--- config.mk ---
export PLATFORM = ihp-sg13g2
export DESIGN_NAME = mem_req_arbiter
export DESIGN_NICKNAME = d
export VERILOG_FILES = /design/src/rtl/mem_req_arbiter.sv
export SDC_FILE = /design/constraint.sdc
export NUM_CORES = 1
export LEC_CHECK = 0
export ABC_AREA = 1
export BUFFER_PORTS_ARGS = -buffer_cell sg13g2_buf_4
export CORE_UTILIZATION = 45
export CTS_BUF_LIST = sg13g2_buf_4
export DETAILED_ROUTE_END_ITERATION = 10
export GPL_ROUTABILITY_DRIVEN = 0
export GPL_TIMING_DRIVEN = 0
export HOLD_SLACK_MARGIN = 0.08
export PLACE_DENSITY = 0.85
export SYNTH_ARGS = -nofsm -noshare
export SYNTH_HDL_FRONTEND = slang
export SYNTH_SLANG_ARGS = --single-unit
--- constraint.sdc ---
create_clock -name clock -period 2.4 [get_ports clock]
set_input_delay 0.12 -clock clock [delete_from_list [all_inputs] [get_ports clock]]
set_output_delay 0.12 -clock clock [all_outputs]
set_load 0.03 [all_outputs]
--- src/rtl/mem_req_arbiter.sv ---
// -----------------------------------------------------------------------------
// mem_req_arbiter
//
// Arbitrates between NUM_REQ load requesters and a single retiring-store
// requester for one dcache request slot. The winning request is captured into
// the dc_* output register and held until the dcache accepts it. A new request
// can be captured in the same cycle the held one is accepted, so there is no
// bubble between back-to-back transfers.
//
// Priority: the store wins unless it has beaten waiting loads STARVE_LIMIT
// times in a row. In that case a valid load wins. Loads are chosen
// round-robin, starting the search at rr_ptr.
//
// Ports
//   clock, reset      : rising-edge clock, asynchronous active-high reset
//   ld_req_*          : per-load request valid / address / func / LQ index
//   ld_gnt            : one-hot capture pulse back to the winning load
//   st_req_*          : store request valid / address / data / func
//   st_gnt            : capture pulse back to the store requester
//   dc_valid          : a request is being presented to the dcache
//   dc_is_store       : 1 = store, 0 = load
//   dc_addr/data/func : request payload (dc_data is 0 for loads)
//   dc_idx            : load-queue index (0 for stores)
//   dc_accept         : dcache takes the presented request this cycle
// -----------------------------------------------------------------------------

`ifndef NUM_FU_LOAD
`define NUM_FU_LOAD 3
`endif

`ifndef LOAD_Q_INDEX_WIDTH
`define LOAD_Q_INDEX_WIDTH 3
`endif

module mem_req_arbiter #(
  parameter int NUM_REQ      = `NUM_FU_LOAD,
  parameter int STARVE_LIMIT = 4,
  parameter int ADDR_WIDTH   = 32,
  parameter int DATA_WIDTH   = 32,
  parameter int FUNC_WIDTH   = 3,
  parameter int IDX_WIDTH    = `LOAD_Q_INDEX_WIDTH
) (
  input  logic                               clock,
  input  logic                               reset,
  input  logic [NUM_REQ-1:0]                 ld_req_valid,
  input  logic [NUM_REQ-1:0][ADDR_WIDTH-1:0] ld_req_addr,
  input  logic [NUM_REQ-1:0][FUNC_WIDTH-1:0] ld_req_func,
  input  logic [NUM_REQ-1:0][IDX_WIDTH-1:0]  ld_req_idx,
  output logic [NUM_REQ-1:0]                 ld_gnt,
  input  logic                               st_req_valid,
  input  logic [ADDR_WIDTH-1:0]              st_req_addr,
  input  logic [DATA_WIDTH-1:0]              st_req_data,
  input  logic [FUNC_WIDTH-1:0]              st_req_func,
  output logic                               st_gnt,
  output logic                               dc_valid,
  output logic                               dc_is_store,
  output logic [ADDR_WIDTH-1:0]              dc_addr,
  output logic [DATA_WIDTH-1:0]              dc_data,
  output logic [FUNC_WIDTH-1:0]              dc_func,
  output logic [IDX_WIDTH-1:0]               dc_idx,
  input  logic                               dc_accept
);

  localparam int PTR_W = (NUM_REQ > 1) ? $clog2(NUM_REQ) : 1;
  localparam int CNT_W = $clog2(STARVE_LIMIT + 1);

  localparam logic [CNT_W-1:0] STARVE_MAX = CNT_W'(STARVE_LIMIT);
  localparam logic [PTR_W-1:0] LAST_IDX   = PTR_W'(NUM_REQ - 1);

  typedef enum logic {
    IDLE = 1'b0,
    HOLD = 1'b1
  } state_t;

  state_t             state_q;
  state_t             state_d;
  logic [PTR_W-1:0]   rr_ptr;
  logic [CNT_W-1:0]   starve_cnt;

  logic               slot_free;
  logic               any_ld;
  logic               load_wins;
  logic               store_wins;
  logic               grant_ld;
  logic               grant_st;
  logic               ld_found;
  logic [PTR_W-1:0]   ld_sel;
  logic [PTR_W-1:0]   cand;

  // The slot can take a new request when nothing is held, or when the held
  // request leaves this cycle. dc_accept is irrelevant in IDLE.
  assign slot_free = (state_q == IDLE) || dc_accept;
  assign any_ld    = |ld_req_valid;

  // Loads win outright when no store is pending, or when the store has
  // starved them for STARVE_LIMIT consecutive grants.
  assign load_wins  = any_ld && (!st_req_valid || (starve_cnt == STARVE_MAX));
  assign store_wins = st_req_valid && !load_wins;

  assign grant_ld = slot_free && load_wins;
  assign grant_st = slot_free && store_wins;

  assign dc_valid = (state_q == HOLD);

  // Round-robin search: visit indices rr_ptr, rr_ptr+1, ... modulo NUM_REQ and
  // keep the first valid one. This yields the lowest valid index >= rr_ptr,
  // otherwise the lowest valid index below it.
  always_comb begin
    // NOTE: every signal written here gets a default first, so no path leaves
    // it unassigned and no latch is inferred.
    ld_found = 1'b0;
    ld_sel   = '0;
    cand     = '0;
    for (int k = 0; k < NUM_REQ; k++) begin
      cand = PTR_W'((int'(rr_ptr) + k) % NUM_REQ);
      if (!ld_found && ld_req_valid[cand]) begin
        ld_found = 1'b1;
        ld_sel   = cand;
      end
    end
  end

  // Grants are combinational pulses in the capture cycle only; they are
  // forced low while reset is high so a requester never sees a phantom
  // consumption during reset.
  always_comb begin
    ld_gnt = '0;
    st_gnt = 1'b0;
    if (!reset) begin
      if (grant_ld && ld_found) begin
        ld_gnt = NUM_REQ'(1) << ld_sel;
      end
      st_gnt = grant_st;
    end
  end

  // Next-state logic. When the slot is not free the held request stays put.
  always_comb begin
    state_d = state_q;
    if (slot_free) begin
      state_d = (grant_ld || grant_st) ? HOLD : IDLE;
    end
  end

  // NOTE: sequential state uses non-blocking assignments so every register
  // samples pre-edge values, independent of statement order.
  always_ff @(posedge clock or posedge reset) begin
    if (reset) begin
      state_q     <= IDLE;
      rr_ptr      <= '0;
      starve_cnt  <= '0;
      dc_is_store <= 1'b0;
      dc_addr     <= '0;
      dc_data     <= '0;
      dc_func     <= '0;
      dc_idx      <= '0;
    end else begin
      state_q <= state_d;
      if (grant_ld) begin
        dc_is_store <= 1'b0;
        dc_addr     <= ld_req_addr[ld_sel];
        dc_data     <= '0;
        dc_func     <= ld_req_func[ld_sel];
        dc_idx      <= ld_req_idx[ld_sel];
        rr_ptr      <= (ld_sel == LAST_IDX) ? '0 : ld_sel + 1'b1;
        starve_cnt  <= '0;
      end else if (grant_st) begin
        dc_is_store <= 1'b1;
        dc_addr     <= st_req_addr;
        dc_data     <= st_req_data;
        dc_func     <= st_req_func;
        dc_idx      <= '0;
        // Only count wins that actually held a load back.
        if (any_ld && (starve_cnt != STARVE_MAX)) begin
          starve_cnt <= starve_cnt + 1'b1;
        end
      end
    end
  end

endmodule

==> Word-level counts from Yosys, hierarchy flattened <==
Cells that the tools add are included.
{ "totals": {"n_memories": 0, "ff_bits": 77, "romBits": 0, "out_inout_bits": 76, "word_cells": 79, "ramBits": 0, "latchBits": 0} }
{ "classes": {"n_mul": 0, "muxes": 36, "n_addsub": 4, "order_cmp": 4, "eq_ne": 3, "n_div": 3, "bitwise": 1, "n_shift": 1, "n_reduce_logical": 19} }
{ "op_table": {"columns": ["op", "n"], "rows": [
  ["32-bit two-way mux", 5],
  ["32-bit binary-select mux with 2-bit select", 1],
  ["32-bit by 3-bit remainder unit with 32-bit output (second input constant)", 2],
  ["3-bit two-way mux", 11],
  ["3-bit by 3-bit remainder unit with 32-bit output (second input constant)", 1],
  ["3-bit binary-select mux with 2-bit select", 2],
  ["2-bit by 3-bit < comparator with 1-bit output (second input constant)", 4],
  ["1-bit two-way mux", 10],
  ["1-bit logical AND", 8],
  ["2-bit two-way mux", 4],
  ["1-bit binary-select mux with 2-bit select", 3],
  ["1-bit zero test", 4],
  ["2-bit nonzero test", 2],
  ["2-bit by 1-bit adder with 3-bit output (second input constant)", 1],
  ["2-bit by 2-bit adder with 3-bit output (second input constant)", 1],
  ["3-bit by 1-bit adder with 3-bit output (second input constant)", 1],
  ["3-bit equality test (second input constant)", 1],
  ["1-bit logical OR", 3],
  ["3-bit != test (second input constant)", 1],
  ["3-bit OR reduction", 1],
  ["1-bit by 2-bit << shifter with 3-bit output (first input constant)", 1],
  ["2-bit by 1-bit adder with 2-bit output (second input constant)", 1],
  ["2-bit equality test (second input constant)", 1],
  ["2-bit AND reduction", 1],
  ["1-bit NOT", 1]
]} }

==> Longest topological paths before layout <==
Gate-level depths: netlist (run 1).
{ "logic_depth": {"ltp_word": 13, "mapped_depth": 16} }

==> Least setup slack after synthesis (run 1) <==
Ideal clock, no wire load.
{ "synth_timing": {"kind": "reg2out", "startpoint": "register rr_ptr[1]", "endpoint": "output ld_gnt[1]", "slack_ns": 1.055, "arrival_ns": 1.225, "t_required_ns": 2.280, "stages_incl_launch_ff": 14, "path_cell_list": "dfrbpq_1 -> inv_4 -> nand2_2 -> nor2b_2 -> nor2_2 -> nand2_2 -> nor2_2 -> nand3_1 -> buf_8 -> nand2_2 -> buf_8 -> buf_16 -> nand2_1 -> nor2_1"} }
{ "synth_via": {"elab_chain_len": 13, "word_cells_on_any_way": 25, "classes_between": "2 x add/sub; 3 x div; 1 x shift; 14 x mux; 5 x reduce/logical"} }
{ "synth_rtl": {"columns": ["item", "line", "source"], "rows": [
  ["start: declaration", "77", "logic [PTR_W-1:0] rr_ptr;"],
  ["start signal: assignment", "165", "rr_ptr <= (ld_sel == LAST_IDX) ? '0 : ld_sel + 1'b1;"],
  ["parallel branches: the longest is 11 deep, another holds 32-bit by 3-bit remainder unit with 32-bit output", null, null],
  ["3-bit two-way mux *", "130", "if (grant_ld && ld_found) begin"],
  ["3-bit two-way mux *", "129", "if (!reset) begin"],
  ["end: declaration", "49", "output logic [NUM_REQ-1:0] ld_gnt,"]
]} }
Every way passes the cells marked *. The select of a mux whose other input is x is not followed.

==> Final worst setup path (run 1) <==
{ "layout_timing": {"startpoint": "register rr_ptr[0]", "endpoint": "output ld_gnt[1]"} }
The elaborated chain is that of the path after synthesis.

==> flow_summary.toml, run 1 <==
[critical_path]
required_ns = 2.28
crit_type = "register to output pin"
crit_slowest_cell = "dfrbpq_1"
critPathLaunchType = "register"
cp_max_fo = 8
arrival_ns = 2.11
cp-end-kind = "output pin"
crit_chain = "nand2_2, nand3_1, nand2_2, nor2_2, nand3_1, buf_8, buf_2, nand2_2, buf_8, buf_2, buf_16, buf_2, nand2_1, nor2_1, buf_4"
slowest_delay_ns = 0.27

[grt]
grt_pass1_vias = 5832
antenna_found_initial = 0
grt-ovfl-total = 0
grt_max_degree = 17
grt_pass1_wl_um = 44400
grtUsageTotal = 0.133

[floorplan]
die_w_um = 173
start_util = 0.458
top_level_ports = 264
die_area_um2 = 30000
core_um2 = 18700
row_count = 36
die_h_um = 173
well_tap_count = 0

[flow_run]
cap_violations = 0

[power]
ir_drop_v = 0.00734
power.density_nw_per_um2 = 374
p_leak_nw = 437
finalPower_mw = 5.16

[synthesis]
synth_top_cell_by_area = "dfrbpq_1"
yosys_warnings = 1
syn_avg_cell_area_um2 = 13.8
synth_cell_types = 27
synth_ff_type = "dfrbpq_1"
netlist_area_um2 = 8590
ys_ff_latch = 77
synth_commonest_cells = "nand2_1 (153), dfrbpq_1 (77), a21oi_1 (74)"
synthCells = 624
synth_most_common_cell = "nand2_1"
yosys.area.top_type_share = 0.439
synth_fp_nets = 812
synth_area_leaders = "dfrbpq_1 (44%), nand2_1 (13%), a21oi_1 (7.8%)"
seq_area_frac_synth = 0.439

[status]
status = "finished with violations"
violations = "fanout limit"

[sta]
holdWs_ns = 0.0951
hold_viol = 0
max_clock_freq_ghz = 0.448
min_period_over_period = 0.931
rsz0062_at_grt = "false"
setup_slack_ns = 0.166
max_slew_margin = 0.898
drv_fanout = 1
finalSetupViolCount = 0
drv_slew = 0
clock_skew_ns = 0.00853
tightest_slew_ns = 0.257
layout_min_cycle_time_ns = 2.23
fin_setup_tns_ns = 0

[cells_and_area]
fin_area_um2 = 13800
area_growth_pct = 60.6
drive_above_1_share = 0.334
layout.nets = 1193
n_antenna_cell = 0

[clock_tree]
cts_root_buf = "buf_4"
postCtsSetupBuffers = 0
cts_tree = "done"
clkTransAtPathRegs_ns = 0.05
htree_levels = 4
cts_made_buffers = 17
max-clock-path-buffers = 2
clock_latency_ns = 0.29
clock_sinks = 77

[drt]
totalWireLength_um = 30100
drtIter0Drc = 297
drc_errors = 0
avgRoutedWirePerCell_um = 30.0
vias_per_cell = 5.79
ant_nets = 0
via_count = 5826
firstDrtPassIters = 5

[min_path]
worstHoldPathType = "primary input to register"

[placement]
place_area_um2 = 12800
hpwl_um = 23600
numPortBuffers = 263
pre_cts_ws_ns = 0.210
[critical path, delay by kind of cell (launching register included)]
kind | cells | cell delay [ns]
buffers and inverters | 7 | 0.86
flip-flops | 1 | 0.27
AND/OR/NAND/NOR | 8 | 0.69
[state kept, by name, summed over array words and instances (netlist names)]
| signal | count |
|---|---|
| rr_ptr | 2 |
| dc_data | 32 |
| dc_idx | 3 |
| dc_func | 3 |
| dc_is_store | 1 |
| dc_valid | 1 |
| dc_addr | 32 |
| starve_cnt | 3 |
[per-stage QoR]
step | cells | util
after detailed placement | 942 | 0.683
after floorplan | 624 | -
final | 1006 | 0.736
after CTS | 999 | 0.730
after global routing | 1006 | 0.736
after global placement | 887 | 0.662
[placed cells by master (no fill, tap or decap), types with 14 or more instances in the layout]
cell | synthesis | routed
a21oi_1 | 74 | 74
buf_1 | 19 | 71
buf_2 | 13 | 16
buf_4 | 5 | 285
dfrbpq_1 | 77 | 76
dlygate4sd3_1 | 0 | 44
inv_1 | 45 | 48
nand2_1 | 153 | 153
nand2b_1 | 61 | 61
nand3_1 | 42 | 42
nand3b_1 | 34 | 34
nor2_1 | 14 | 14
o21ai_1 | 40 | 40
[path summary, 6_finish.rpt]
kind                                start          end  slack, ns  cells after the start
min in group asynchronous           reset   dc_addr[7]       0.42                      4
hold / removal             st_req_addr[5]   dc_addr[5]        0.1                      4
setup / recovery                rr_ptr[0]    ld_gnt[1]       0.17                     15
hold reg to reg               dc_data[25]  dc_data[25]       0.30                      2
setup reg to reg                rr_ptr[0]    dc_idx[1]       0.23                     14
max in group asynchronous           reset   dc_addr[0]       1.34                      6
[cell type report]
type | count | area [um^2]
Sequential cell | 77 | 3770
Clock inverter | 3 | 16.3
Multi-Input combinational cell | 454 | 4030
Clock buffer | 17 | 247
Buffer | 43 | 492
Fill cell | 881 | 4950
Inverter | 50 | 299
Timing Repair Buffer | 362 | 4940
[per-layer routing]
metal / share of wire / track usage / wire [um] / vias to the layer above
Metal5: 0 / 0 / 0 / -
Metal4: 0.069 / 0.0117 / 2090 / 0
Metal3: 0.39 / 0.185 / 11800 / 240
Metal2: 0.54 / 0.359 / 16200 / 2740
Metal1: - / - / - / 2846
[where the power goes]
group | switching, mW | internal, mW
Sequential | 0.117 | 2.09
Combinational | 1.31 | 1.06
Clock | 0.324 | 0.262
Total | 1.75 | 3.41
[kinds of logic (layout without fill, tap and decap cells)]
logic type | count (synthesis) | after routing | synth area share
and+or+nand+nor | 335 | 335 | 0.341
AOI/OAI and AO/OA | 119 | 119 | 0.128
buffers and inverters | 93 | 475 | 0.0920
DFF | 77 | 77 | 0.439
[timing repair]
item                                    CTS  global route
hold buffers                             37             7
endpoints found under the hold margin    36             7
endpoints found under the setup margin    1             1
gates resized for setup                   2             2
Note: power is estimated with default switching activity, not from simulation.
==> inputs of run 2 (changes only) <==
--- a/config.mk
+++ b/config.mk
@@ -12,5 +12,4 @@
 export DETAILED_ROUTE_END_ITERATION = 10
 export GPL_ROUTABILITY_DRIVEN = 0
-export GPL_TIMING_DRIVEN = 0
 export HOLD_SLACK_MARGIN = 0.08
 export PLACE_DENSITY = 0.85
==> constraint.sdc (replaced) <==
create_clock -name clock -period 2.4 [get_ports clock]
set_input_delay 0.24 -clock clock [delete_from_list [all_inputs] [get_ports clock]]
set_output_delay 0.24 -clock clock [all_outputs]
set_load 0.03 [all_outputs]
==> run 2 against run 1 <==
Compared with the run above: the run still ends with fanout limit unresolved; power is 6.9% lower; setup slack better by 0.18 ns; critical path depth is 3 lower; clock skew is 0.0011 ns higher; clock power is 3% lower; flip-flop and latch count stayed put; combinational power is 14% lower; first-iteration DRC count is 5.7% lower; non-clock buffer count is 72 lower; cell area is 8.0% lower; register-to-register slack better by 0.27 ns; highest routed layer is now Metal5.
==> flow_summary.toml, run 2 (synthesis gave the netlist of run 1 again) <==
[status]
status = "finished with violations"
violations = "fanout limit"

[floorplan]
core_um2 = 18700
die_area_um2 = 30000
top_level_ports = 264
well_tap_count = 0
die_h_um = 173
row_count = 36
die_w_um = 173
start_util = 0.458

[critical_path]
crit_type = "register to output pin"
reg2reg_depth = 15
cp_top_family = "simple AND/OR/NAND/NOR gates"
arrival_ns = 1.81
critPathLaunch = "rr_ptr[1]"
slowest_delay_ns = 0.25
timing.rr.end = "dc_addr[26]"
crit_chain = "inv_4, nand2_2, nor2b_2, nor2_2, nand2_2, nor2_2, nand3_1, nand2_2, buf_2, nand2_1, nor2_1, buf_4"
critPathLaunchType = "register"
r2r-start = "rr_ptr[1]"
cp_max_fo = 8
reg2reg_setup_slack_ns = 0.50
required_ns = 2.16
cp-end-kind = "output pin"
critPathBufInv = 3
path_common_cell = "nand2_2"
cp-endpoint = "ld_gnt[1]"
worst-path-stages = 12
crit_slowest_cell = "dfrbpq_1"

[drt]
drc_errors = 0
drtIter0Drc = 280
via_count = 5380
totalWireLength_um = 27000
ant_nets = 0
vias_per_cell = 5.76
firstDrtPassIters = 5
avgRoutedWirePerCell_um = 28.9

[power]
pwr-share-clk = 0.119
p_leak_nw = 485
combPwrFrac = 0.422
ir_drop_v = 0.0123
switchingPower_mw = 1.62
p_seq_frac = 0.459
power.density_nw_per_um2 = 379
p_int_mw = 3.19
swShare = 0.337

[cells_and_area]
mostFrequentLayoutCell = "buf_4"
area_growth_pct = 47.7
drive_above_1_share = 0.333
final_cell_mix = "buf_4 (280), nand2_1 (153), dfrbpq_1 (77)"
n_antenna_cell = 0
top_regs = "dc_addr (32), dc_data (32)"
layout.nets = 1121

[clock_tree]
cts_made_buffers = 17
cts_tree = "done"
htree_levels = 4
cts_resized = 0
clock_latency_ns = 0.29
cts_root_buf = "buf_4"
clkTransAtPathRegs_ns = 0.05
cts-hold-fix-buffers = 0
clock_sinks = 77
postCtsSetupBuffers = 0
max-clock-path-buffers = 2

[sta]
max_slew_margin = 0.837
tightest_slew_ns = 0.410
min_period_over_period = 0.854
max_clock_freq_ghz = 0.488
rsz0062_at_grt = "false"
layout_min_cycle_time_ns = 2.05
clock_skew_ns = 0.00966
hold_viol = 0
drv_fanout = 1
fin_setup_tns_ns = 0
drv_slew = 0
finalSetupViolCount = 0
setup_slack_ns = 0.350

[min_path]
worstHoldPathType = "primary input to register"
hold_depth = 3

[grt]
grt_max_degree = 17
antenna_found_initial = 0
grt_pass1_vias = 5478
grtUsageTotal = 0.120
grt_pass1_wl_um = 40600
grt-ovfl-total = 0

[flow_run]
cap_violations = 0

[placement]
numPortBuffers = 263
hpwl_um = 23000
pre_cts_ws_ns = 0.545
## run 2: changes by cell type in the layout (fill, tap and decap cells not counted), sizes merged
cell / previous run / this run
dlygate4sd3: 44 / 0
buf: 378 / 350
## run 2: cell type report
class                           instances  area [um^2]
Clock buffer                           17          247
Clock inverter                          3         16.3
Fill cell                             954         6050
Inverter                               50          299
Multi-Input combinational cell        454         4030
Sequential cell                        77         3770
Timing Repair Buffer                  333         4330
## run 2: power by group through the flow
stage | registers, mW | logic [mW] | clock network, mW
floorplan | 2.44 | 1.11 | 0
global placement | 2.22 | 1.97 | 0
detailed placement | 2.23 | 2.02 | 0
CTS | 2.21 | 2.03 | 0.580
global route | 2.23 | 2.22 | 0.630
finish | 2.21 | 2.03 | 0.570
## run 2: worst min path at each step
stage / end / from / slack, ns
2_1_floorplan: starve_cnt[2] / starve_cnt[2] / 0.28
3_3_place_gp: dc_data[6] / dc_data[6] / 0.28
3_5_place_dp: dc_data[6] / dc_data[6] / 0.29
4_1_cts: dc_data[20] / st_req_data[20] / 0.10
5_1_grt: dc_data[20] / st_req_data[20] / 0.09
6_report: dc_data[20] / st_req_data[20] / 0.12
## run 2: worst register-to-register path: stages (launching register included)
cell and delay [ns]:
dfrbpq_1 0.25, inv_4 0.06, nand2_2 0.06, nand2_2 0.09, nor2_2 0.07, nor2_2 0.05
nand2_1 0.04, nand2_1 0.07, nor2_2 0.20, buf_1 0.24, buf_1 0.20, buf_1 0.19
nand3_1 0.11, nand2_1 0.06, nand2b_1 0.07, nand2_1 0.04
## run 2: layer usage
layer	routed length, um	up-vias	global-route usage
Metal1	-	2698	-
Metal2	15600	2508	0.334
Metal3	10200	170	0.164
Metal4	1130	4	0.00120
Metal5	32	-	0
## run 2: per-stage QoR
stage,hold WS (ns),utilization,std cells,instance area (um^2),power (mW)
CTS,0.103,0.677,934,12700,4.82
floorplan,0.278,-,624,8590,3.55
finish,0.121,0.677,934,12700,4.81
detailed placement,0.285,0.663,914,12400,4.25
global route,0.0853,0.677,934,12700,5.08
global placement,0.282,0.663,914,12400,4.19
==> inputs of run 3 (changes only) <==
CORE_UTILIZATION = 40   (was 45)
PLACE_DENSITY = 0.77   (was 0.85)
==> run 3 against run 2 <==
Compared with the run above: the flow still finishes with violations (fanout limit); clock power decreased by 1%; setup slack improved by 0.15 ns; register-to-register slack improved by 0.06 ns; sequential power about the same; flip-flop and latch count unchanged; cell area about the same; count of clock-buffer cells in the layout unchanged; largest cell class unchanged; power decreased by 0.30%; non-clock buffer count increased by 2; via count decreased by 3.6%.
==> flow_summary.toml, run 3 (synthesis gave the netlist of run 1 again) <==
[sta]
layout_min_cycle_time_ns = 1.90
tightest_slew_ns = 0.276
finalSetupViolCount = 0
max_slew_margin = 0.890
drv_slew = 0
rsz0062_at_grt = "false"
fin_setup_tns_ns = 0
max_clock_freq_ghz = 0.526
drv_fanout = 1
hold_viol = 0
clock_skew_ns = 0.00628
min_period_over_period = 0.793

[floorplan]
die_h_um = 182
start_util = 0.410
row_count = 38
core_um2 = 21000
well_tap_count = 0
die_area_um2 = 33000
die_w_um = 182
top_level_ports = 264

[cells_and_area]
top_regs = "dc_addr (32), dc_data (32)"
mostFrequentLayoutCell = "buf_4"
layout.nets = 1123
area_growth_pct = 47.9
final_cell_mix = "buf_4 (280), nand2_1 (153), dfrbpq_1 (77)"
n_antenna_cell = 0
final_core_util = 0.606
drive_above_1_share = 0.330

[power]
switchingPower_mw = 1.60
ir_drop_v = 0.00713
swShare = 0.334
p_seq_frac = 0.459
p_leak_nw = 614
power.density_nw_per_um2 = 377
pwr-share-clk = 0.117
p_int_mw = 3.19
combPwrFrac = 0.424
finalPower_mw = 4.79

[critical_path]
reg2reg_setup_slack_ns = 0.56
critPathLaunch = "dc_valid"
critPathLaunchType = "register"
cp-end-kind = "output pin"
crit_type = "register to output pin"
r2r-start = "rr_ptr[1]"
cp-endpoint = "ld_gnt[0]"
arrival_ns = 1.66
cp_max_fo = 8
reg2reg_depth = 15
required_ns = 2.16
timing.rr.end = "dc_addr[20]"

[status]
status = "finished with violations"
violations = "fanout limit"

[drt]
topRoutingLayerUsed = "Metal5"
avgRoutedWirePerCell_um = 27.5
ant_nets = 0
metal3_length_um = 11400
drtIter0Drc = 246
drc_errors = 0
wirelength_metal2_um = 13700
vias_per_cell = 5.54
metal4WireLength_um = 599
via_count = 5188
totalWireLength_um = 25700
firstDrtPassIters = 4

[grt]
grt_max_degree = 17
grtUsageTotal = 0.104
grt_pass1_vias = 5438
antenna_found_initial = 0
grt_pass1_wl_um = 38500
grt-ovfl-total = 0

[placement]
hpwl_um = 22000
numPortBuffers = 263

[clock_tree]
clock_latency_ns = 0.28
cts_resized = 0
clock_sinks = 77
cts_tree = "done"
htree_levels = 4
clkTransAtPathRegs_ns = 0.05
postCtsSetupBuffers = 0
cts_made_buffers = 17
max-clock-path-buffers = 2
cts_root_buf = "buf_4"
cts-hold-fix-buffers = 0

[min_path]
worstHoldPathType = "primary input to register"

[flow_run]
cap_violations = 0
-- run 3: changes by cell type in the layout (fill, tap and decap cells not counted) --
cell	previous run	this run
buf_1	67	71
buf_2	3	1
-- run 3: worst min path at each step --
stage	endpoint	startpoint	cells past startpoint
global placement	dc_data[2]	dc_data[2]	2
CTS	dc_data[27]	st_req_data[27]	3
global route	dc_data[13]	st_req_data[13]	3
finish	dc_data[10]	st_req_data[10]	3
floorplan	starve_cnt[2]	starve_cnt[2]	2
detailed placement	dc_data[26]	dc_data[26]	2
-- run 3: critical path: stages (launching register included) --
cell	delay, ns
dfrbpq_1	0.21
a21oi_1	0.18
nand2_1	0.25
inv_1	0.23
buf_2	0.18
nand2_1	0.11
nor2_1	0.09
buf_4	0.13
-- run 3: power by group through the flow --
stage | Combinational, mW | Sequential (mW) | Clock (mW)
final | 2.03 | 2.20 | 0.563
after global routing | 2.21 | 2.22 | 0.635
after CTS | 2.03 | 2.20 | 0.583
after detailed placement | 2.02 | 2.22 | 0
after global placement | 2.00 | 2.21 | 0
after floorplan | 1.11 | 2.44 | 0
-- run 3: layer usage --
layer   up-vias  track usage
Metal5        -            0
Metal3       92        0.165
Metal4        2      0.00436
Metal2     2400        0.257
Metal1     2694            -
-- run 3: final cells by class --
| cell class | instances | area, um^2 |
|---|---|---|
| Multi-Input combinational cell | 454 | 4030 |
| Clock buffer | 17 | 247 |
| Sequential cell | 77 | 3770 |
| Clock inverter | 3 | 16.3 |
| Fill cell | 1153 | 8250 |
| Inverter | 50 | 299 |
| Timing Repair Buffer | 335 | 4340 |
-- run 3: metrics by stage --
stage | area, um^2 | hold slack, ns | worst slack [ns] | instances
floorplan | 8590 | 0.278 | 0.614 | 624
global placement | 12400 | 0.280 | 0.609 | 916
detailed placement | 12400 | 0.284 | 0.574 | 916
CTS | 12700 | 0.111 | 0.478 | 936
global route | 12700 | 0.0941 | 0.295 | 936
finish | 12700 | 0.126 | 0.498 | 936
